Note: the PDK is modified. The flow below ran on IHP SG13G2 with a modified .lib file, in which the cells' delays, pin capacitances and power were randomly rescaled. The results are therefore not those of the original IHP SG13G2. The other PDK files (.lef, .gds, wire RC) are unchanged.

`src/rtl/pw_layer_sequencer.sv`:
```
// Layer sequencer for the non-pipelined pointwise conv unit: fetch one pixel,
// issue it, wait for the result, write it out, repeat until the layer is done.
module pw_layer_sequencer #(
  parameter int unsigned IN_CH   = 4,
  parameter int unsigned OUT_CH  = 8,
  parameter int unsigned ACC_W   = 32,
  parameter int unsigned ADDR_W  = 16,
  parameter int unsigned PIX_W   = 16,
  parameter int unsigned TIMEOUT = 64
) (
  input  logic                    clk,
  input  logic                    rst_n,
  input  logic                    start_i,
  input  logic                    abort_i,
  input  logic [PIX_W-1:0]        cfg_num_pix_i,
  input  logic [ADDR_W-1:0]       cfg_in_base_i,
  input  logic [ADDR_W-1:0]       cfg_out_base_i,
  output logic                    rd_en_o,
  output logic [ADDR_W-1:0]       rd_addr_o,
  input  logic [IN_CH*ACC_W-1:0]  rd_data_i,
  output logic                    pw_i_valid_o,
  output logic [IN_CH*ACC_W-1:0]  pw_i_vec_flat_o,
  input  logic                    pw_o_valid_i,
  input  logic [OUT_CH*ACC_W-1:0] pw_o_vec_flat_i,
  output logic                    wr_valid_o,
  input  logic                    wr_ready_i,
  output logic [ADDR_W-1:0]       wr_addr_o,
  output logic [OUT_CH*ACC_W-1:0] wr_data_o,
  output logic                    busy_o,
  output logic                    done_o,
  output logic                    err_o
);

  localparam int unsigned IN_W  = IN_CH * ACC_W;
  localparam int unsigned OUT_W = OUT_CH * ACC_W;
  localparam int unsigned TMO_W = $clog2(TIMEOUT + 1);

  typedef enum logic [2:0] {
    S_IDLE, S_FETCH, S_RDWAIT, S_ISSUE, S_WAIT_PW, S_WRITE, S_FIN
  } state_e;

  state_e            state_q, state_d;
  logic [PIX_W-1:0]  num_pix_q, num_pix_d;
  logic [PIX_W-1:0]  pix_q, pix_d;
  logic [ADDR_W-1:0] in_base_q, in_base_d;
  logic [ADDR_W-1:0] out_base_q, out_base_d;
  logic [TMO_W-1:0]  tmo_q, tmo_d;
  logic              rd_en_q, rd_en_d;
  logic [ADDR_W-1:0] rd_addr_q, rd_addr_d;
  logic              pw_i_valid_q, pw_i_valid_d;
  logic [IN_W-1:0]   pw_i_vec_q, pw_i_vec_d;
  logic              wr_valid_q, wr_valid_d;
  logic [ADDR_W-1:0] wr_addr_q, wr_addr_d;
  logic [OUT_W-1:0]  wr_data_q, wr_data_d;
  logic              busy_q, busy_d;
  logic              done_q, done_d;
  logic              err_q, err_d;

  // Next-state and next-output logic; outputs are computed for the state being entered.
  always_comb begin
    state_d      = state_q;
    num_pix_d    = num_pix_q;
    pix_d        = pix_q;
    in_base_d    = in_base_q;
    out_base_d   = out_base_q;
    tmo_d        = tmo_q;
    rd_en_d      = 1'b0;
    rd_addr_d    = rd_addr_q;
    pw_i_valid_d = 1'b0;
    pw_i_vec_d   = pw_i_vec_q;
    wr_valid_d   = wr_valid_q;
    wr_addr_d    = wr_addr_q;
    wr_data_d    = wr_data_q;
    busy_d       = busy_q;
    done_d       = 1'b0;
    err_d        = err_q;

    case (state_q)
      S_IDLE: begin
        if (start_i) begin
          num_pix_d  = cfg_num_pix_i;
          in_base_d  = cfg_in_base_i;
          out_base_d = cfg_out_base_i;
          pix_d      = '0;
          err_d      = 1'b0;
          busy_d     = 1'b1;
          if (cfg_num_pix_i == '0) begin
            state_d = S_FIN;
          end else begin
            state_d   = S_FETCH;
            rd_en_d   = 1'b1;
            rd_addr_d = cfg_in_base_i;
          end
        end
      end
      S_FETCH: state_d = S_RDWAIT;
      S_RDWAIT: begin
        pw_i_vec_d   = rd_data_i;
        pw_i_valid_d = 1'b1;
        state_d      = S_ISSUE;
      end
      S_ISSUE: begin
        tmo_d   = '0;
        state_d = S_WAIT_PW;
      end
      S_WAIT_PW: begin
        if (pw_o_valid_i) begin
          wr_data_d  = pw_o_vec_flat_i;
          wr_valid_d = 1'b1;
          wr_addr_d  = out_base_q + ADDR_W'(pix_q);
          state_d    = S_WRITE;
        end else begin
          // Trip so that done lands exactly TIMEOUT cycles after the issue cycle.
          tmo_d = tmo_q + TMO_W'(1);
          if (tmo_d == TMO_W'(TIMEOUT - 1)) begin
            err_d   = 1'b1;
            done_d  = 1'b1;
            state_d = S_FIN;
          end
        end
      end
      S_WRITE: begin
        if (wr_ready_i) begin
          wr_valid_d = 1'b0;
          pix_d      = pix_q + PIX_W'(1);
          if (pix_d == num_pix_q) begin
            done_d  = 1'b1;
            state_d = S_FIN;
          end else begin
            rd_en_d   = 1'b1;
            rd_addr_d = in_base_q + ADDR_W'(pix_d);
            state_d   = S_FETCH;
          end
        end
      end
      S_FIN: begin
        // An empty layer enters FIN without done set and raises it one cycle later.
        if (done_q) begin
          busy_d  = 1'b0;
          state_d = S_IDLE;
        end else begin
          done_d = 1'b1;
        end
      end
      default: state_d = S_IDLE;
    endcase

    if (abort_i && (state_q != S_IDLE)) begin
      state_d      = S_IDLE;
      rd_en_d      = 1'b0;
      pw_i_valid_d = 1'b0;
      wr_valid_d   = 1'b0;
      busy_d       = 1'b0;
      done_d       = 1'b0;
      err_d        = err_q;
    end
  end

  // State and output registers.
  always_ff @(posedge clk or negedge rst_n) begin
    if (!rst_n) begin
      state_q      <= S_IDLE;
      num_pix_q    <= '0;
      pix_q        <= '0;
      in_base_q    <= '0;
      out_base_q   <= '0;
      tmo_q        <= '0;
      rd_en_q      <= 1'b0;
      rd_addr_q    <= '0;
      pw_i_valid_q <= 1'b0;
      pw_i_vec_q   <= '0;
      wr_valid_q   <= 1'b0;
      wr_addr_q    <= '0;
      wr_data_q    <= '0;
      busy_q       <= 1'b0;
      done_q       <= 1'b0;
      err_q        <= 1'b0;
    end else begin
      state_q      <= state_d;
      num_pix_q    <= num_pix_d;
      pix_q        <= pix_d;
      in_base_q    <= in_base_d;
      out_base_q   <= out_base_d;
      tmo_q        <= tmo_d;
      rd_en_q      <= rd_en_d;
      rd_addr_q    <= rd_addr_d;
      pw_i_valid_q <= pw_i_valid_d;
      pw_i_vec_q   <= pw_i_vec_d;
      wr_valid_q   <= wr_valid_d;
      wr_addr_q    <= wr_addr_d;
      wr_data_q    <= wr_data_d;
      busy_q       <= busy_d;
      done_q       <= done_d;
      err_q        <= err_d;
    end
  end

  assign rd_en_o         = rd_en_q;
  assign rd_addr_o       = rd_addr_q;
  assign pw_i_valid_o    = pw_i_valid_q;
  assign pw_i_vec_flat_o = pw_i_vec_q;
  assign wr_valid_o      = wr_valid_q;
  assign wr_addr_o       = wr_addr_q;
  assign wr_data_o       = wr_data_q;
  assign busy_o          = busy_q;
  assign done_o          = done_q;
  assign err_o           = err_q;

endmodule

```
`config.mk`:
```
export PLATFORM = ihp-sg13g2
export DESIGN_NAME = pw_layer_sequencer
export DESIGN_NICKNAME = d
export VERILOG_FILES = /design/src/rtl/pw_layer_sequencer.sv
export SDC_FILE = /design/constraint.sdc
export NUM_CORES = 1
export LEC_CHECK = 0
export CORE_ASPECT_RATIO = 1.2
export CORE_MARGIN = 35
export CORE_UTILIZATION = 25
export DETAILED_ROUTE_END_ITERATION = 16
export DONT_BUFFER_PORTS = 1
export GPL_ROUTABILITY_DRIVEN = 0
export GPL_TIMING_DRIVEN = 0
export LIB_FILES = /design/modified/sg13g2_stdcell_typ_1p20V_25C.lib
export PLACE_DENSITY = 0.39
export SLEW_MARGIN = 20
export SYNTH_ARGS = -nofsm -noshare
export SYNTH_HDL_FRONTEND = slang
export SYNTH_SLANG_ARGS = --single-unit
```
`constraint.sdc`:
```
create_clock -name clk -period 4 [get_ports clk]
set_input_delay 0.6 -clock clk [delete_from_list [all_inputs] [get_ports clk]]
set_output_delay 0.6 -clock clk [all_outputs]
set_load 0.1 [all_outputs]
```
`ihp-sg13g2_excerpts/config.mk`:
```
# Some lines of ihp-sg13g2/config.mk
# The design's config.mk overrides what is set with ?=.
export DONT_USE_CELLS += \
sg13g2_lgcp_1 \
sg13g2_sighold \
sg13g2_slgcp_1 \
sg13g2_dfrbp_2
export IO_PLACER_V ?= Metal2
export IO_PLACER_H ?= Metal3
export MIN_ROUTING_LAYER    ?= Metal2
export MAX_ROUTING_LAYER    ?= Metal5
```
`ihp-sg13g2_excerpts/tech.lef`:
```
# Some lines of ihp-sg13g2/lef/sg13g2_tech.lef
LAYER Metal1
  TYPE ROUTING ;
  DIRECTION HORIZONTAL ;
  PITCH 0.42 ;
  WIDTH 0.16 ;
END Metal1
LAYER Metal2
  TYPE ROUTING ;
  DIRECTION VERTICAL ;
  PITCH 0.48 ;
  WIDTH 0.20 ;
END Metal2
LAYER Metal3
  TYPE ROUTING ;
  DIRECTION HORIZONTAL ;
  PITCH 0.42 ;
  WIDTH 0.20 ;
END Metal3
LAYER Metal4
  TYPE ROUTING ;
  DIRECTION VERTICAL ;
  PITCH 0.48 ;
  WIDTH 0.20 ;
END Metal4
LAYER Metal5
  TYPE ROUTING ;
  DIRECTION HORIZONTAL ;
  PITCH 0.42 ;
  WIDTH 0.20 ;
END Metal5
# Some lines of ihp-sg13g2/lef/sg13g2_stdcell.lef
SITE CoreSite
  CLASS CORE ;
  SIZE 0.48 BY 3.78 ;
END CoreSite
```
`ihp-sg13g2_excerpts/setRC.tcl`:
```
# Some lines of ihp-sg13g2/setRC.tcl
# Resistance in kohm and capacitance in pF, per um of wire. Final timing uses extracted values instead.
set_layer_rc -layer Metal2 -resistance 2.53519E-03 -capacitance 1.69121E-04
set_layer_rc -layer Metal3 -resistance 1.54329E-03 -capacitance 1.82832E-04
set_layer_rc -layer Metal4 -resistance 6.31424E-04 -capacitance 1.66454E-04
set_layer_rc -layer Metal5 -resistance 6.84051E-04 -capacitance 8.57431E-05
set_wire_rc -signal -resistance 2.07259E-03 -capacitance 1.73072E-04
set_wire_rc -clock -resistance 2.48603E-03 -capacitance 1.44812E-04
```
`ihp-sg13g2_excerpts/modified/cells.lib`:
```
/* modified .lib: these are not the original PDK's values */
/* Excerpt of the modified library that the flow read. It holds, for a selection of cell families,
   the type with the most instances after synthesis of run 1. Some cells of the worst setup path
   after layout of run 1 are included. Delay tables are given for some arcs of that path, cut to the
   rows and columns near its slews and loads. Where several tables fit an arc's edges, the slowest
   sets its delay; tables that set no delay on this path are left out. The other tables are samples,
   cut to their first index points. Other cells, attributes and tables are omitted. */
/* /design/modified/sg13g2_stdcell_typ_1p20V_25C.lib (modified) */
library (sg13g2_stdcell_typ_1p20V_25C) {
  delay_model : table_lookup;
  capacitive_load_unit (1,pf);
  leakage_power_unit : "1pW";
  time_unit : "1ns";
  voltage_unit : "1V";
  input_threshold_pct_fall : 50;
  input_threshold_pct_rise : 50;
  nom_voltage : 1.2;
  output_threshold_pct_fall : 50;
  output_threshold_pct_rise : 50;
  slew_lower_threshold_pct_fall : 20;
  slew_lower_threshold_pct_rise : 20;
  slew_upper_threshold_pct_fall : 80;
  slew_upper_threshold_pct_rise : 80;
  power_lut_template (POWER_7x7ds1) {
    variable_1 : input_transition_time;
    variable_2 : total_output_net_capacitance;
  }
  lu_table_template (TIMING_DELAY_7x7ds1) {
    variable_1 : input_net_transition;
    variable_2 : total_output_net_capacitance;
  }
  power_lut_template (passive_POWER_7x1ds1) {
    variable_1 : input_transition_time;
  }
  cell (sg13g2_a21o_2) {
    area : 14.5152;
    pin (X) {
      direction : "output";
      function : "((A1*A2)+B1)";
      timing () {
        related_pin : "A2";
        timing_sense : positive_unate;
        timing_type : combinational;
        when : "!B1";
        cell_fall (TIMING_DELAY_7x7ds1) {
          index_1 ("0.0186, 0.0966, 0.174");
          index_2 ("0.001, 0.0468");
          values ( \
            "0.170933, 0.276202", \
            "0.214533, 0.319883", \
            "0.247415, 0.354528" \
          );
        }
      }
    }
    pin (A1) {
      direction : "input";
      capacitance : 0.00362341;
    }
    pin (A2) {
      direction : "input";
      capacitance : 0.00361547;
    }
    pin (B1) {
      direction : "input";
      capacitance : 0.00343566;
    }
  }
  cell (sg13g2_a21oi_1) {
    area : 9.072;
    cell_leakage_power : 98.4502;
    pin (Y) {
      direction : "output";
      function : "!((A1*A2)+B1)";
    }
    pin (A1) {
      direction : "input";
      capacitance : 0.0037674;
    }
    pin (A2) {
      direction : "input";
      capacitance : 0.00381186;
    }
    pin (B1) {
      direction : "input";
      capacitance : 0.00359786;
    }
  }
  cell (sg13g2_and2_1) {
    area : 9.072;
    cell_leakage_power : 100.455;
    pin (X) {
      direction : "output";
      function : "(A*B)";
      timing () {
        related_pin : "A";
        timing_sense : positive_unate;
        timing_type : combinational;
        cell_rise (TIMING_DELAY_7x7ds1) {
          index_1 ("0.0186, 0.0966, 0.174");
          index_2 ("0.001, 0.0234, 0.039");
          values ( \
            "0.10475, 0.21343, 0.28248", \
            "0.15561, 0.265827, 0.334758", \
            "0.188985, 0.300508, 0.369796" \
          );
        }
      }
    }
    pin (A) {
      direction : "input";
      capacitance : 0.00261884;
    }
    pin (B) {
      direction : "input";
      capacitance : 0.0026122;
    }
  }
  cell (sg13g2_buf_1) {
    area : 7.2576;
    cell_leakage_power : 105.904;
    pin (X) {
      direction : "output";
      function : "A";
      internal_power () {
        related_pin : "A";
        rise_power (POWER_7x7ds1) {
          index_1 ("0.0186, 0.0966, 0.174");
          index_2 ("0.001, 0.0234, 0.039");
          values ( \
            "0.00428582, 0.00459332, 0.00458542", \
            "0.00408229, 0.00433433, 0.00439193", \
            "0.00411078, 0.00429568, 0.00430214" \
          );
        }
      }
    }
    pin (A) {
      direction : "input";
      capacitance : 0.00217285;
    }
  }
  cell (sg13g2_buf_4) {
    area : 14.5152;
    pin (X) {
      direction : "output";
      function : "A";
      timing () {
        related_pin : "A";
        timing_sense : positive_unate;
        timing_type : combinational;
        cell_fall (TIMING_DELAY_7x7ds1) {
          index_1 ("0.0186, 0.0966");
          index_2 ("0.001, 0.0936, 0.156");
          values ( \
            "0.0836758, 0.169706, 0.217159", \
            "0.133792, 0.221174, 0.268838" \
          );
        }
      }
    }
    pin (A) {
      direction : "input";
      capacitance : 0.00355406;
    }
  }
  cell (sg13g2_dfrbpq_1) {
    area : 48.9888;
    cell_leakage_power : 372.677;
    pin (Q) {
      direction : "output";
      function : "IQ";
    }
    pin (CLK) {
      direction : "input";
      capacitance : 0.00360058;
      internal_power () {
        rise_power (passive_POWER_7x1ds1) {
          index_1 ("0.0186, 0.0966");
          values ( \
            "0.0108259, 0.0104473" \
          );
        }
      }
    }
    pin (D) {
      direction : "input";
      capacitance : 0.00184551;
    }
    pin (RESET_B) {
      direction : "input";
      capacitance : 0.00661266;
    }
    ff (IQ,IQN) {
      clear : "RESET_B'";
      clocked_on : "CLK";
      next_state : "D";
    }
  }
  cell (sg13g2_dfrbpq_2) {
    area : 50.8032;
    pin (Q) {
      direction : "output";
      function : "IQ";
      timing () {
        related_pin : "CLK";
        timing_sense : non_unate;
        timing_type : rising_edge;
        cell_rise (TIMING_DELAY_7x7ds1) {
          index_1 ("0.0186, 0.0966");
          index_2 ("0.001, 0.0468");
          values ( \
            "0.256243, 0.366045", \
            "0.313693, 0.423481" \
          );
        }
      }
    }
    pin (CLK) {
      direction : "input";
      capacitance : 0.00361278;
    }
    pin (D) {
      direction : "input";
      capacitance : 0.00185026;
    }
    pin (RESET_B) {
      direction : "input";
      capacitance : 0.00666994;
    }
    ff (IQ,IQN) {
      clear : "RESET_B'";
      clocked_on : "CLK";
      next_state : "D";
    }
  }
  cell (sg13g2_inv_1) {
    area : 5.4432;
    cell_leakage_power : 48.5125;
    pin (Y) {
      direction : "output";
      function : "!(A)";
      timing () {
        related_pin : "A";
        timing_sense : negative_unate;
        timing_type : combinational;
        cell_rise (TIMING_DELAY_7x7ds1) {
          index_1 ("0.0186, 0.0966, 0.174");
          index_2 ("0.001, 0.0234, 0.039");
          values ( \
            "0.0195365, 0.0806521, 0.12173", \
            "0.0378417, 0.12101, 0.163725", \
            "0.0469863, 0.152978, 0.200675" \
          );
        }
      }
    }
    pin (A) {
      direction : "input";
      capacitance : 0.00324022;
    }
  }
  cell (sg13g2_mux2_1) {
    area : 18.144;
    cell_leakage_power : 209.388;
    pin (X) {
      direction : "output";
      function : "(!S*A0)+(S*A1)";
      timing () {
        related_pin : "A0";
        timing_sense : positive_unate;
        timing_type : combinational;
        cell_rise (TIMING_DELAY_7x7ds1) {
          index_1 ("0.0186, 0.0966, 0.174");
          index_2 ("0.001, 0.0234");
          values ( \
            "0.0645429, 0.122237", \
            "0.0935559, 0.151521", \
            "0.113299, 0.171994" \
          );
        }
      }
      internal_power () {
        related_pin : "S";
        rise_power (POWER_7x7ds1) {
          index_1 ("0.0186, 0.0966, 0.174");
          index_2 ("0.001, 0.0234, 0.039");
          values ( \
            "0.0110737, 0.011538, 0.0115715", \
            "0.0109622, 0.011403, 0.0114743", \
            "0.0109242, 0.0112786, 0.0113537" \
          );
        }
      }
    }
    pin (A0) {
      direction : "input";
      capacitance : 0.00269713;
    }
    pin (A1) {
      direction : "input";
      capacitance : 0.00279807;
    }
    pin (S) {
      direction : "input";
      capacitance : 0.0048988;
    }
  }
  cell (sg13g2_nand2_1) {
    area : 7.2576;
    cell_leakage_power : 94.2449;
    pin (Y) {
      direction : "output";
      function : "!(A*B)";
    }
    pin (A) {
      direction : "input";
      capacitance : 0.00277049;
    }
    pin (B) {
      direction : "input";
      capacitance : 0.002859;
    }
  }
  cell (sg13g2_nand4_1) {
    area : 10.8864;
    pin (Y) {
      direction : "output";
      function : "!(A*B*C*D)";
      timing () {
        related_pin : "B";
        timing_sense : negative_unate;
        timing_type : combinational;
        cell_rise (TIMING_DELAY_7x7ds1) {
          index_1 ("0.0186, 0.0966");
          index_2 ("0.001, 0.0234");
          values ( \
            "0.0315558, 0.0956033", \
            "0.0604859, 0.139554" \
          );
        }
      }
    }
    pin (A) {
      direction : "input";
      capacitance : 0.00275619;
    }
    pin (B) {
      direction : "input";
      capacitance : 0.00288993;
    }
    pin (C) {
      direction : "input";
      capacitance : 0.00290791;
    }
    pin (D) {
      direction : "input";
      capacitance : 0.00287937;
    }
  }
  cell (sg13g2_nor2_1) {
    area : 7.2576;
    cell_leakage_power : 45.6079;
    pin (Y) {
      direction : "output";
      function : "!(A+B)";
      timing () {
        related_pin : "A";
        timing_sense : negative_unate;
        timing_type : combinational;
        cell_rise (TIMING_DELAY_7x7ds1) {
          index_1 ("0.0186, 0.0966, 0.174");
          index_2 ("0.001, 0.0234");
          values ( \
            "0.0427869, 0.176375", \
            "0.0669228, 0.208121", \
            "0.0800374, 0.23582" \
          );
        }
      }
    }
    pin (A) {
      direction : "input";
      capacitance : 0.00325353;
    }
    pin (B) {
      direction : "input";
      capacitance : 0.00312339;
    }
  }
  cell (sg13g2_o21ai_1) {
    area : 9.072;
    cell_leakage_power : 69.652;
    pin (Y) {
      direction : "output";
      function : "!((A1+A2)*B1)";
      timing () {
        related_pin : "A2";
        timing_sense : negative_unate;
        timing_type : combinational;
        cell_fall (TIMING_DELAY_7x7ds1) {
          index_1 ("0.0186, 0.0966");
          index_2 ("0.001, 0.0234");
          values ( \
            "0.0589836, 0.200509", \
            "0.0938484, 0.253111" \
          );
        }
      }
    }
    pin (A1) {
      direction : "input";
      capacitance : 0.00407958;
    }
    pin (A2) {
      direction : "input";
      capacitance : 0.00404213;
    }
    pin (B1) {
      direction : "input";
      capacitance : 0.00388365;
    }
  }
  cell (sg13g2_or3_1) {
    area : 12.7008;
    cell_leakage_power : 78.0307;
    pin (X) {
      direction : "output";
      function : "(A+B+C)";
    }
    pin (A) {
      direction : "input";
      capacitance : 0.00256829;
    }
    pin (B) {
      direction : "input";
      capacitance : 0.00250235;
    }
    pin (C) {
      direction : "input";
      capacitance : 0.00237905;
    }
  }
  cell (sg13g2_or4_1) {
    area : 14.5152;
    pin (X) {
      direction : "output";
      function : "(A+B+C+D)";
      timing () {
        related_pin : "B";
        timing_sense : positive_unate;
        timing_type : combinational;
        cell_fall (TIMING_DELAY_7x7ds1) {
          index_1 ("0.0966, 0.174");
          index_2 ("0.001, 0.0234");
          values ( \
            "0.230715, 0.327385", \
            "0.252699, 0.350046" \
          );
        }
      }
    }
    pin (A) {
      direction : "input";
      capacitance : 0.00256197;
    }
    pin (B) {
      direction : "input";
      capacitance : 0.00247218;
    }
    pin (C) {
      direction : "input";
      capacitance : 0.00243975;
    }
    pin (D) {
      direction : "input";
      capacitance : 0.00235847;
    }
  }
  cell (sg13g2_xnor2_1) {
    area : 14.5152;
    cell_leakage_power : 153.866;
    pin (Y) {
      direction : "output";
      function : "!(A^B)";
      timing () {
        related_pin : "A";
        timing_sense : non_unate;
        timing_type : combinational;
        cell_fall (TIMING_DELAY_7x7ds1) {
          index_1 ("0.174, 0.3294");
          index_2 ("0.001, 0.0234, 0.039");
          values ( \
            "0.0997795, 0.220903, 0.291433", \
            "0.126758, 0.27578, 0.354379" \
          );
        }
      }
    }
    pin (A) {
      direction : "input";
      capacitance : 0.00567801;
    }
    pin (B) {
      direction : "input";
      capacitance : 0.00513919;
    }
  }
}
```
Results with the modified .lib:
# --- Word-level counts from Yosys, hierarchy flattened ---
# Cells that the tools add are included.
op_classes:
  addsub: 4
  n_eq_ne: 19
  n_bitwise: 1
  n_reduce_logical: 18
  mux: 46
ops:
  columns: ["op", "n"]
  rows:
  - ["$mux 16", 6]
  - ["$pmux 16 s2", 2]
  - ["$add 16x16->16", 2]
  - ["$mux 3", 8]
  - ["$mux 1", 22]
  - ["$pmux 3 s7", 1]
  - ["$add 16x1->16 const B", 1]
  - ["$eq 16x16->1", 1]
  - ["$logic_not 16->1", 1]
  - ["$pmux 7 s2", 1]
  - ["$ne 2x2->1 const B", 6]
  - ["$ne 3x3->1 const B", 4]
  - ["$reduce_and 5->1", 2]
  - ["$eq 3x3->1 const B", 3]
  - ["$reduce_and 3->1", 3]
  - ["$reduce_bool 3->1", 3]
  - ["$pmux 1 s2", 4]
  - ["$add 7x1->7 const B", 1]
  - ["$eq 7x6->1 const B", 1]
  - ["$mux 7", 1]
  - ["$eq 3x2->1 const B", 2]
  - ["$reduce_and 2->1", 3]
  - ["$reduce_bool 2->1", 3]
  - ["$ne 4x4->1 const B", 1]
  - ["other kinds (6)", 6]
word_totals:
  regBits: 496
  output_inout_bits: 422
  wordCells: 104
  input_bits: 438

# --- Logic depth before layout (Yosys ltp) ---
# Gate-level depths: netlist of run 1.
logic_depth:
  ltp_word: 6
  ltp_mapped: 20
  ltp_nobuf: 13

# --- Worst setup path after synthesis of run 1 ---
# No wires, ideal clock.
synth_path:
  kind: "register -> register"
  start: "reg pix_q[0]"
  end: "reg rd_addr_q[13], in the netlist rd_addr_o[13]"
  required_time_ps: 3787
  synth_period_minus_slack_ps: 3178
  path_slack_ps: 822
  arrival_time_ps: 2966
  path_buffers: 3
  stages_incl_launch_ff: 17
  setup_time_ps: 213
  path_cell_list: "dfrbpq_1 buf_16 o21ai_1 a221oi_1 a22oi_1 or4_1 buf_4 a21o_2 nand4_1 nand4_1 a221oi_1 buf_4 o21ai_1 a21o_2 a221oi_1 xnor2_1 o21ai_1"
synth_between:
  elab_chain_len: 5
  elab_cells_between_ends: 8
  classes_between: "add/sub (2); eq/ne (2); mux (3); reduce/logical (1)"
synth_rtl:
  columns: ["item", "line_no", "source"]
  rows:
  - ["start: declaration", "44", "logic [PIX_W-1:0] pix_q, pix_d;"]
  - ["start signal: assignment", "181", "pix_q <= pix_d;"]
  - ["$add 16x1->16 *", "125", "pix_d = pix_q + PIX_W'(1);"]
  - ["$add 16x16->16", "131", "rd_addr_d = in_base_q + ADDR_W'(pix_d);"]
  - ["$mux 16", "126", "if (pix_d == num_pix_q) begin"]
  - ["$mux 16", "123", "if (wr_ready_i) begin"]
  - ["$pmux 16 s2", "78", "case (state_q)"]
  - ["end signal: assignment", "186", "rd_addr_q <= rd_addr_d;"]
  - ["end: declaration", "49", "logic [ADDR_W-1:0] rd_addr_q, rd_addr_d;"]
# Every way passes the cells marked *; elsewhere a longest branch is shown, timed or not. The select of a mux whose other input is x is not followed.
# A chain may end at the register's enable or synchronous reset.

# --- Final worst setup path of run 1 ---
# Same ends and word-level chain as after synthesis.

# --- Use of the excerpt's cells after synthesis of run 1 ---
synth_cell_usage:
  columns: ["cell_type", "n", "area_um2"]
  rows:
  - ["dfrbpq_1", 496, 24298.4]
  - ["mux2_1", 448, 8128.5]
  - ["buf_1", 125, 907.2]
  - ["o21ai_1", 96, 870.9]
  - ["nand2_1", 73, 529.8]
  - ["nor2_1", 62, 450.0]
  - ["xnor2_1", 59, 856.4]
  - ["a21oi_1", 47, 426.4]
  - ["inv_1", 25, 136.1]
  - ["and2_1", 19, 172.4]
  - ["buf_4", 15, 217.7]
  - ["or3_1", 14, 177.8]
  - ["nand4_1", 14, 152.4]
  - ["or4_1", 4, 58.1]
  - ["a21o_2", 2, 29.0]
  - ["other types (20)", 184, 2195.0]
  - ["all cells", 1683, 39606.1]

# --- Worst setup path after layout of run 1, arc by arc ---
# Loads are pin plus wire capacitance. Wire resistance can move a delay away from a plain table lookup.
layout_launch:
  kind: "register -> register"
  launch_clk_at_ns: 0.4628
layout_path_arcs:
  columns: ["cell_type", "pins", "edge_in_out", "input_wire_delay_ns", "input_slew_ns", "fanout", "output_load_pF", "arc_delay_ns", "t_out_ns"]
  rows:
  - ["dfrbpq_2", "CLK -> Q", "rise -> rise", 0.0000, 0.0367, 1, 0.0179, 0.3100, 0.7728]
  - ["buf_16", "A -> X", "rise -> rise", 0.0002, 0.0749, 3, 0.0174, 0.1158, 0.8888]
  - ["buf_4", "A -> X", "rise -> rise", 0.0002, 0.0282, 8, 0.0488, 0.1536, 1.0427]
  - ["o21ai_1", "A1 -> Y", "rise -> fall", 0.0015, 0.0849, 2, 0.0104, 0.1681, 1.2122]
  - ["a221oi_1", "B2 -> Y", "fall -> rise", 0.0001, 0.1227, 3, 0.0147, 0.3635, 1.5757]
  - ["a22oi_1", "A1 -> Y", "rise -> fall", 0.0001, 0.3314, 1, 0.0043, 0.2011, 1.7770]
  - ["or4_1", "B -> X", "fall -> fall", 0.0000, 0.1396, 1, 0.0051, 0.2607, 2.0378]
  - ["buf_4", "A -> X", "fall -> fall", 0.0001, 0.0533, 5, 0.0261, 0.1293, 2.1671]
  - ["a21o_2", "B1 -> X", "fall -> fall", 0.0002, 0.0461, 4, 0.0165, 0.2092, 2.3765]
  - ["nand4_1", "B -> Y", "fall -> rise", 0.0002, 0.0669, 1, 0.0043, 0.0603, 2.4371]
  - ["nand4_1", "C -> Y", "rise -> fall", 0.0000, 0.0751, 1, 0.0057, 0.1370, 2.5742]
  - ["a221oi_1", "B1 -> Y", "fall -> rise", 0.0001, 0.1048, 1, 0.0060, 0.2313, 2.8056]
  - ["buf_4", "A -> X", "rise -> rise", 0.0001, 0.1983, 6, 0.0327, 0.2361, 3.0418]
  - ["o21ai_1", "A2 -> Y", "rise -> fall", 0.0004, 0.0727, 1, 0.0046, 0.1077, 3.1499]
  - ["a21o_2", "A2 -> X", "fall -> fall", 0.0000, 0.1126, 2, 0.0114, 0.2453, 3.3952]
  - ["a221oi_1", "A2 -> Y", "fall -> rise", 0.0000, 0.0576, 1, 0.0098, 0.2891, 3.6844]
  - ["xnor2_1", "A -> Y", "rise -> fall", 0.0001, 0.2531, 1, 0.0075, 0.1528, 3.8373]
  - ["o21ai_1", "A1 -> Y", "fall -> rise", 0.0001, 0.0882, 1, 0.0067, 0.1995, 4.0369]
layout_capture:
  arrival_time_ns: 4.0370
  required_time_ns: 4.2282
  path_slack_ns: 0.1912

Results with the modified .lib:
==> results of run 1 <==
[layout make-up]
cell class                      count  area share
Antenna cell                        4   0.0004888
Buffer                            167     0.03389
Clock buffer                       81     0.08248
Inverter                           25    0.003055
Multi-Input combinational cell    994      0.3070
Sequential cell                   496      0.5456
Timing Repair Buffer              154     0.02749
[where the power goes]
group	internal, mW	total, mW	switching, mW
logic	2.26	3.59	1.33
registers	9.79	18.6	8.79
clock network	2.21	3.93	1.72
total	14.2	26.1	11.8
[worst max-delay path: stages (launching register included)]
cell      delay, ns
dfrbpq_2       0.31
buf_16         0.12
buf_4          0.15
o21ai_1        0.17
a221oi_1       0.36
a22oi_1        0.20
or4_1          0.26
buf_4          0.13
a21o_2         0.21
nand4_1        0.06
nand4_1        0.14
a221oi_1       0.23
buf_4          0.24
o21ai_1        0.11
a21o_2         0.25
a221oi_1       0.29
xnor2_1        0.15
o21ai_1        0.20
[per-layer routing]
| layer | part of all wire | vias up | track usage |
|---|---|---|---|
| Metal1 | - | 6752 | - |
| Metal2 | 0.54 | 7100 | 0.1844 |
| Metal3 | 0.45 | 205 | 0.1207 |
| Metal4 | 0.0096 | 4 | 0.0003567 |
| Metal5 | 0.00021 | - | 0 |
[synth_stat cells, types with 14 or more instances]
master,instances
nor3_1,17
a221oi_1,17
nand3_1,24
dfrbpq_1,496
or3_1,14
mux2_1,448
nand2_1,73
buf_1,125
buf_2,20
inv_1,25
buf_4,15
xor2_1,18
nor2_1,62
xnor2_1,59
o21ai_1,96
and2_1,19
a21o_1,17
a21oi_1,47
nand4_1,14
[stage by stage]
stage / area [sq um] / hold WS (ns) / worst slack (ns)
after floorplan: 39610 / 0.4013 / 0.8217
after detailed placement: 40250 / 0.4189 / -0.7023
after global placement: 39610 / 0.4217 / 0.3616
after CTS: 43990 / 0.1329 / 0.02590
final: 44550 / 0.2448 / 0.1913
after global routing: 44520 / 0.05466 / -0.02597
[sequential cells by signal, indices dropped and copies added, names as in the netlist]
| name | cells |
|---|---|
| wr_data_o | 256 |
| pw_i_vec_flat_o | 128 |
| in_base_q | 16 |
| num_pix_q | 16 |
| out_base_q | 16 |
| pix_q | 16 |
| rd_addr_o | 16 |
| wr_addr_o | 16 |
| tmo_q | 7 |
| state_q | 3 |
| busy_o | 1 |
| done_o | 1 |
| err_o | 1 |
| pw_i_valid_o | 1 |
| rd_en_o | 1 |
| wr_valid_o | 1 |
[cell families after synthesis]
group           count (synthesis)  synth area share
simple gates                  276           0.06212
mux                           448            0.2052
xor+xnor                       77           0.02822
flops                         496            0.6135
compound gates                193           0.04919
buf+inv                       193           0.04173
[worst paths after layout]
kind | endpoint | slack [ns] | cells past startpoint
max in group asynchronous | wr_data_o[57] | 1.53 | 6
min | wr_data_o[166] | 0.24 | 1
max reg2reg | rd_addr_o[13] | 0.19 | 17
min in group asynchronous | wr_addr_o[5] | 0.34 | 0
max | rd_addr_o[13] | 0.19 | 17
min reg2reg | num_pix_q[15] | 0.43 | 1
[timing repair]
action                                  CTS  global route
endpoints found under the setup margin   18            14
setup buffers                             2             4
pin swaps                                 4             3
resized for setup                        12            10
==> impl_results.md, run 1 <==
* Detailed-route via count at 14.06k
* Wire length per cell at 69.71 um
* Number of synthesized register bits at 496
* CTS buffer count at 79
* Utilization after layout at 0.2849
* CTS Sinks at 496
* Post-synth top area cell: dfrbpq_1
* Placed insts at 1767
* Post-Layout Cell Count at 1921
* FP Rows at 114
* Initial drt markers at 740
* Die width at 433.4 um
* Routed WL at 133900 um
* Antenna viol nets, final at 0
* 1st-pass router iterations at 4
* Top Ports at 860
* Number of global-route vias before repair at 14.34k
* Setup CP Type: reg2reg
* Total power at 26.10 mW
* Main synth FF type: dfrbpq_1
* Status: finished, violations left
* Final Cycle Share at 0.9522
* Type of the worst min-delay path: in2reg
* CTS max path bufs at 3
* Cells after Synth at 1683
* Synth top area cells: dfrbpq_1 61%, mux2_1 21%, buf_1 2.3%, o21ai_1 2.2%, xnor2_1 2.2%
* Worst-Skew Late Latency at 0.48 ns
* Worst flop-to-flop path startpoint: pix_q[0]
* Crit path DAT at 4.04 ns
* Peak VDD IR at 4.514 mV
* Post-synthesis area per instance at 23.53 sq um
* Most frequent cells in the layout: 494 x dfrbpq_1, 448 x mux2_1, 266 x buf_1
* Setup crit start: pix_q[0]
* Worst-path fanout max at 8
* Fin Clk Skew at 0.01979 ns
* Core area at 156400 sq um
* WP data required at 4.23 ns
* Die Y at 506.0 um
* Fill count at 10.06k
* Final hold violation count at 0
* Clock transition at path regs at 0.04 ns
* Actual slew at the worst max-slew pin at 1.014 ns
* Tmin final at 3.809 ns
* Syn Nets at 2121
* Mapped Area at 39610 sq um
* FF+latch area at 24300 sq um
* Grt ovf at 0
* Cts hold-fix bufs at 0
* Pwr per Cell Area at 585.9 nW/um^2
* CTS tree: built
* Root Buffer: buf_16
* Htree depth at 4
* First-pass GRT wire length at 169000 um
* WL Metal3 at 60350 um
* Hpwl dp at 109500 um
* Layout area overhead at 12.47%
* WL Metal4 at 1287 um
* Count of cell types in the netlist at 35
* Final setup viols at 0
* N_taps at 0
* Multi-input logic area at 13680 sq um
* Leading cell type in the layout, fill and taps excluded: dfrbpq_1
* DRC at 0
* Largest net degree at the start of global routing at 209
* CP endpoint kind: flop
* Startpoint Class: flop
* Share of layout cells above drive strength 1 at 0.07877
* Layout Nets at 2355
* Top-area cell type share of the netlist area at 0.6135
* # Max-Cap Violations at 0
* Fmax at 262.6 MHz
* Die area at 219300 sq um
* Cell leakage power at 4249 nW
* PortBufs at 0
* Max-fanout violation count at 1
* Failing checks: max-fanout violations
* GRT Total Usage at 0.07493
* Slew margin rel. at 0.5957
* Hold_sp: pw_o_vec_flat_i[166]
* Sequential cell area fraction in the yosys report at 0.6135
* Initial antenna violation count at 2
* Synthesis Warnings at 1
* DR vias/cell at 7.320
* Count of pins over their slew limit at 0
* WL Metal2 at 72250 um
* Setup TNS at 0 ns
* Starting Density at 0.2533
Note: power is estimated with default switching activity, not from simulation.
==> run 2, diff against run 1 <==
--- a/config.mk
+++ b/config.mk
@@ -7,13 +7,13 @@
 export LEC_CHECK = 0
 export CORE_ASPECT_RATIO = 1.2
 export CORE_MARGIN = 35
-export CORE_UTILIZATION = 25
+export CORE_UTILIZATION = 55
 export DETAILED_ROUTE_END_ITERATION = 16
 export DONT_BUFFER_PORTS = 1
 export GPL_ROUTABILITY_DRIVEN = 0
 export GPL_TIMING_DRIVEN = 0
 export LIB_FILES = /design/modified/sg13g2_stdcell_typ_1p20V_25C.lib
-export PLACE_DENSITY = 0.39
+export PLACE_DENSITY = 0.74
 export SLEW_MARGIN = 20
 export SYNTH_ARGS = -nofsm -noshare
 export SYNTH_HDL_FRONTEND = slang
Results with the modified .lib:
==> run 2 against run 1 <==
Net effect:
- the run still ends with max-fanout violations unresolved
- sequential share of layout area up 0.46 points
- count of clock-buffer cells in the layout unchanged
- power down 0.25%
- combinational power up 2%
- global-route usage up 5.1 points
- critical endpoint is now rd_addr_o[14]
- clock power down 3%
- clock skew down 0.0060 ns
- wire length down 13%
- largest power group unchanged
- design area down 0.84%
- fmax down 0.11%
- non-clock buffer count down 54
- die area down 48%
==> impl_results.md, run 2 (synthesis results as in run 1) <==
* # Max-Cap Violations at 0
* Initial drt markers at 1078
* Max-fanout violation count at 3
* Routed WL at 116900 um
* Die Y at 364.0 um
* Pwr per Cell Area at 589.3 nW/um^2
* Startpoint Class: flop
* Detailed-route via count at 14.19k
* WP data required at 4.23 ns
* Diode count at 0
* Crit-path slowest cell: dfrbpq_1
* Fin Clk Skew at 0.01376 ns
* Worst Path Buf+Inv at 11
* Most frequent cells in the layout: 495 x dfrbpq_1, 448 x mux2_1, 215 x buf_1
* Setup crit start: pix_q[5]
* Setup CP Type: reg2reg
* CP endpoint kind: flop
* Placed insts at 1764
* Root Buffer: buf_16
* PortBufs at 0
* Wire length per cell at 62.73 um
* Leading cell type in the layout, fill and taps excluded: dfrbpq_1
* Initial antenna violation count at 1
* Type of the worst min-delay path: in2reg
* Hold WS at 0.2768 ns
* Clock transition at path regs at 0.04 ns
* Slowest stage delay, CP at 0.27 ns
* Htree depth at 4
* Largest register FFs at 256
* Worst-Skew Late Latency at 0.44 ns
* Die width at 315.0 um
* Actual slew at the worst max-slew pin at 1.520 ns
* N_taps at 0
* Utilization after layout at 0.6199
* GRT Total Usage at 0.1262
* 1st-pass router iterations at 5
* Fmax at 262.3 MHz
* Number of global-route vias before repair at 14.20k
* Reg2reg path depth at 23
* R2r setup slk at 0.19 ns
* Tmin final at 3.813 ns
* Reg2reg end: rd_addr_o[14]
* Cts hold-fix bufs at 0
* Number of cells on the critical path at 23
* Count of pins over their slew limit at 0
* Slew margin rel. at 0.3936
* Cells along the critical path: buf_4, buf_1, nand3_1, buf_2, or3_1, buf_4, nor2_2, buf_8, xnor2_1, xor2_1, nand4_1, nor4_2, buf_1, nand3_1, a21oi_2, buf_8, buf_8, nor2_1, buf_8, buf_4, buf_8, nand3_1, nand4_1
* First-pass GRT wire length at 151700 um
* Peak VDD IR at 6.898 mV
* Status: finished, violations left
* Core area at 71250 sq um
* Failing checks: max-fanout violations
* Final setup viols at 0
* DR vias/cell at 7.615
* Antenna viol nets, final at 0
* FP Rows at 77
* Starting Density at 0.5559
* Share of layout cells above drive strength 1 at 0.08052
* Final Cycle Share at 0.9532
* Hpwl dp at 96170 um
* CP dominant cell by count: buf_8
* Total power at 26.03 mW
* CTS Sinks at 496
* Fill count at 3171
* CP endpoint: rd_addr_o[14]
* Grt ovf at 0
* Setup TNS at 0 ns
* CP delay by family, top: buffers and inverters
* Final hold violation count at 0
* CTS buffer count at 79
* CTS tree: built
* Die area at 114600 sq um
* Cell leakage power at 1313 nW
* Post-Layout Cell Count at 1863
* Layout Nets at 2301
* Largest net degree at the start of global routing at 497
* Top Ports at 860
* Worst flop-to-flop path startpoint: pix_q[5]
* DRC at 0
* Worst-path fanout max at 8
* CTS max path bufs at 3
* Crit path DAT at 4.04 ns
* Layout area overhead at 11.53%
run 2: cell types whose count changed in the layout (fill, tap and decap cells not counted):
cell       previous run  this run
dfrbpq_2              2         1
antennanp             4         0
a21oi_2               3         5
buf_1               266       215
buf_8                11        15
nor2_1               61        59
and2_2                1         0
a21oi_1              46        44
buf_2                23        21
buf_4                20        15
and2_1               18        19
nor2_2                2         4
dfrbpq_1            494       495
run 2: routing by layer:
metal | track usage | wire, um | vias to the layer above | part of all wire
Metal5 | 0 | 82 | - | 0.00070
Metal4 | 0.001585 | 2367 | 8 | 0.020
Metal3 | 0.2311 | 60550 | 419 | 0.52
Metal2 | 0.2755 | 53870 | 7143 | 0.46
Metal1 | - | - | 6616 | -
run 2: area by class of cell:
cell class                 count  area, sq um  area share
multi-input combinational    994        13690      0.3100
timing repair buffer          99        841.9     0.01906
clock buffer                  81         3674     0.08318
sequential                   496        24300      0.5501
inverter                      25        136.1    0.003081
buffer                       168         1526     0.03455
run 2: worst min path at each step:
stage,startpoint,to,slack (ns),cells past startpoint
2_1_floorplan,num_pix_q[14],num_pix_q[14],0.40,1
3_3_place_gp,in_base_q[15],in_base_q[15],0.42,1
3_5_place_dp,num_pix_q[2],num_pix_q[2],0.42,1
4_1_cts,pw_o_vec_flat_i[17],wr_data_o[17],0.21,1
5_1_grt,pw_o_vec_flat_i[75],wr_data_o[75],0.21,1
6_report,start_i,err_o,0.28,1
run 2: repair_timing:
| action | 4_1_cts | 5_1_grt |
|---|---|---|
| setup endpoints to repair | 18 | 16 |
| setup buffers | 14 | 6 |
| gates resized for setup | 11 | 16 |
| pin swaps | 3 | 4 |
run 2: stage by stage:
step,setup slack [ns],area (sq um)
floorplan,0.8217,39610
global placement,0.4309,39610
detailed placement,-0.6363,40190
CTS,0.005203,44010
global route,-0.03522,44170
finish,0.1871,44170
run 2: report_power, final:
part	switching (mW)	internal (mW)	total [mW]
Sequential	8.74	9.81	18.6
Clock	1.62	2.20	3.83
Combinational	1.39	2.26	3.66
==> run 3, diff against run 2 <==
--- a/config.mk
+++ b/config.mk
@@ -5,6 +5,7 @@
 export SDC_FILE = /design/constraint.sdc
 export NUM_CORES = 1
 export LEC_CHECK = 0
+export ABC_AREA = 1
 export CORE_ASPECT_RATIO = 1.2
 export CORE_MARGIN = 35
 export CORE_UTILIZATION = 55
@@ -13,7 +14,7 @@
 export GPL_ROUTABILITY_DRIVEN = 0
 export GPL_TIMING_DRIVEN = 0
 export LIB_FILES = /design/modified/sg13g2_stdcell_typ_1p20V_25C.lib
-export PLACE_DENSITY = 0.74
+export PLACE_DENSITY = 0.75
 export SLEW_MARGIN = 20
 export SYNTH_ARGS = -nofsm -noshare
 export SYNTH_HDL_FRONTEND = slang
Results with the modified .lib:
==> run 3 against run 2 <==
Net effect:
- the flow still finishes with violations (max-fanout violations)
- clock power hardly changed
- sequential share of layout area rose by 3.3 points
- combinational power shrank 1%
- fmax rose by 4.0%
- synthesized area is 5.2% lower
- sequential power about the same
- non-clock buffer count is 124 lower
- design area fell by 5.6%
- synthesized cell count is 6.1% lower
- die area decreased by 4.1%
- clock skew is 0.0016 ns higher
- first-iteration DRC count decreased by 28%
==> impl_results.md, run 3 <==
* Number of synthesized register bits at 496
* Starting Density at 0.5639
* Setup CP Type: reg2reg
* Cell leakage power at 1224 nW
* Failing checks: max-fanout violations
* Number of cells on the critical path at 21
* Cells after Synth at 1580
* Die width at 308.5 um
* WP data required at 4.24 ns
* WL Metal4 at 1771 um
* PortBufs at 0
* Reg2reg path depth at 21
* Placed inst area at 37960 sq um
* Crit path DAT at 3.91 ns
* First-pass GRT wire length at 142800 um
* Hpwl dp at 91900 um
* Count of cell types in the netlist at 28
* Worst-path fanout max at 8
* DRC at 0
* Root Buffer: buf_16
* Fin area at 41680 sq um
* Grt ovf at 0
* Layout area overhead at 10.99%
* Synth top area cells: dfrbpq_1 65%, mux2_1 21%, nand2_1 3.7%, o21ai_1 1.6%, buf_1 1.4%
* Post-CTS sizing at 0
* Synthesis Warnings at 1
* Post-Layout Cell Count at 1719
* GRT Total Usage at 0.1247
* Synth cell count leaders: 496 x dfrbpq_1, 426 x mux2_1, 194 x nand2_1
* Status: finished, violations left
* CP delay by family, top: simple AND/OR/NAND/NOR gates
* Setup crit start: pix_q[0]
* Worst-Skew Late Latency at 0.45 ns
* Post-CTS setup repair buffer count at 0
* Post-synthesis area per instance at 23.77 sq um
* Slew margin rel. at 0.3707
* Crit-path slowest cell: nand4_1
* Post-synth top area cell: dfrbpq_1
* Max-fanout violation count at 3
* Wire length per cell at 64.67 um
* Share of layout cells above drive strength 1 at 0.06225
* Peak VDD IR at 6.727 mV
* Final hold violation count at 0
* Diode count at 0
* # Max-Cap Violations at 0
* Count leader, synth: dfrbpq_1
* Most frequent cells in the layout: 496 x dfrbpq_1, 426 x mux2_1, 194 x nand2_1
* Placed insts at 1636
* Mapped Area at 37560 sq um
* Die area at 109900 sq um
* CTS max path bufs at 3
* Cells along the critical path: buf_8, nand2_2, nor2_2, nand3_1, buf_4, nand3b_1, buf_4, nand3b_1, inv_2, nand3_1, nor2_2, nand2_2, xnor2_1, xnor2_1, nor4_2, nand4_1, nand3_1, buf_8, buf_8, buf_1, mux2_1
* Final WS setup at 0.3337 ns
* Largest register FFs at 256
* Initial drt markers at 779
* Startpoint Class: flop
* Slowest stage delay, CP at 0.33 ns
* Top-area cell type share of the netlist area at 0.6470
* Fmax at 272.8 MHz
* Hold_sp: abort_i
* Leading cell type in the layout, fill and taps excluded: dfrbpq_1
* 1st-pass router iterations at 4
* WL Metal2 at 51990 um
* Routed WL at 111200 um
* Number of global-route vias before repair at 13.08k
* Layout Nets at 2157
* Largest net degree at the start of global routing at 497
* Worst flop-to-flop path startpoint: pix_q[0]
* CTS tree: built
* Final Cycle Share at 0.9166
* Setup TNS at 0 ns
* FP Rows at 74
* Initial antenna violation count at 1
* Count of pins over their slew limit at 0
* WL Metal3 at 57310 um
* Cts hold-fix bufs at 0
* Actual slew at the worst max-slew pin at 1.578 ns
* Die Y at 356.3 um
* Core area at 66600 sq um
* Worst Path Buf+Inv at 7
* CP endpoint kind: flop
* Antenna viol nets, final at 0
* Final setup viols at 0
* WHS Path Cells at 1
* Pwr per Cell Area at 619.2 nW/um^2
* CTS buffer count at 79
* DR vias/cell at 7.425
* Main synth FF type: dfrbpq_1
* Top Ports at 860
* Fin Clk Skew at 0.01531 ns
* Pre-CTS setup slack at 0.3826 ns
* Clock transition at path regs at 0.03 ns
* Sequential cell area fraction in the yosys report at 0.6470
* Htree depth at 4
* CTS Sinks at 496
* RSZ-0062 raised after global routing: no
* Tmin final at 3.666 ns
* Type of the worst min-delay path: in2reg
* Detailed-route via count at 12.76k
* Syn Nets at 2018
* N_taps at 0
## run 3: worst paths after layout
path                            slack, ns                   to
worst max-delay path                 0.33         rd_addr_o[6]
worst min-delay path                 0.23         pw_i_valid_o
worst max register to register       0.33         rd_addr_o[6]
worst min register to register       0.43        in_base_q[15]
max in group asynchronous            0.62       wr_data_o[168]
min in group asynchronous            1.65  pw_i_vec_flat_o[29]
## run 3: cell type report
type / count / area (sq um)
Fill cell: 2864 / 24910
Sequential cell: 496 / 24300
Multi-Input combinational cell: 920 / 12110
Clock buffer: 81 / 3674
Buffer: 85 / 718.5
Timing Repair Buffer: 58 / 453.6
Inverter: 79 / 431.8
## run 3: per-stage QoR
step / total power [mW] / util / hold WS (ns)
3_3_place_gp: 21.75 / 0.5639 / 0.4159
4_1_cts: 25.77 / 0.6252 / 0.1755
5_1_grt: 26.45 / 0.6259 / 0.1499
6_report: 25.81 / 0.6259 / 0.2346
2_1_floorplan: 20.27 / - / 0.4006
3_5_place_dp: 21.94 / 0.5700 / 0.4197
## run 3: cells by family (layout without fill, tap and decap cells)
group           after synthesis  in the layout  share of synthesized area
simple gates                359            359                    0.07667
compound gates               91             91                    0.02290
buf+inv                     164            303                    0.03063
mux                         426            426                     0.2058
flops                       496            496                     0.6470
xor+xnor                     44             44                    0.01701
## run 3: layer usage
layer | up-vias | track usage | part of all wire
Metal3 | 279 | 0.2272 | 0.52
Metal1 | 6033 | - | -
Metal4 | 12 | 0.001412 | 0.016
Metal2 | 6440 | 0.2736 | 0.47
Metal5 | - | 0 | 0.00083
## run 3: where the power goes
| group | internal [mW] | total [mW] | switching, mW |
|---|---|---|---|
| Combinational | 2.24 | 3.61 | 1.37 |
| Sequential | 9.77 | 18.4 | 8.61 |
| Clock | 2.20 | 3.82 | 1.62 |
| Total | 14.2 | 25.8 | 11.6 |
## run 3: worst register-to-register path, stage by stage (launching register included)
cell and delay, ns:
dfrbpq_1 0.30, buf_8 0.15, nand2_2 0.10, nor2_2 0.09, nand3_1 0.08, buf_4 0.13
nand3b_1 0.12, buf_4 0.14, nand3b_1 0.15, inv_2 0.06, nand3_1 0.14, nor2_2 0.12
nand2_2 0.10, xnor2_1 0.24, xnor2_1 0.15, nor4_2 0.18, nand4_1 0.33, nand3_1 0.14
buf_8 0.15, buf_8 0.10, buf_1 0.33, mux2_1 0.20
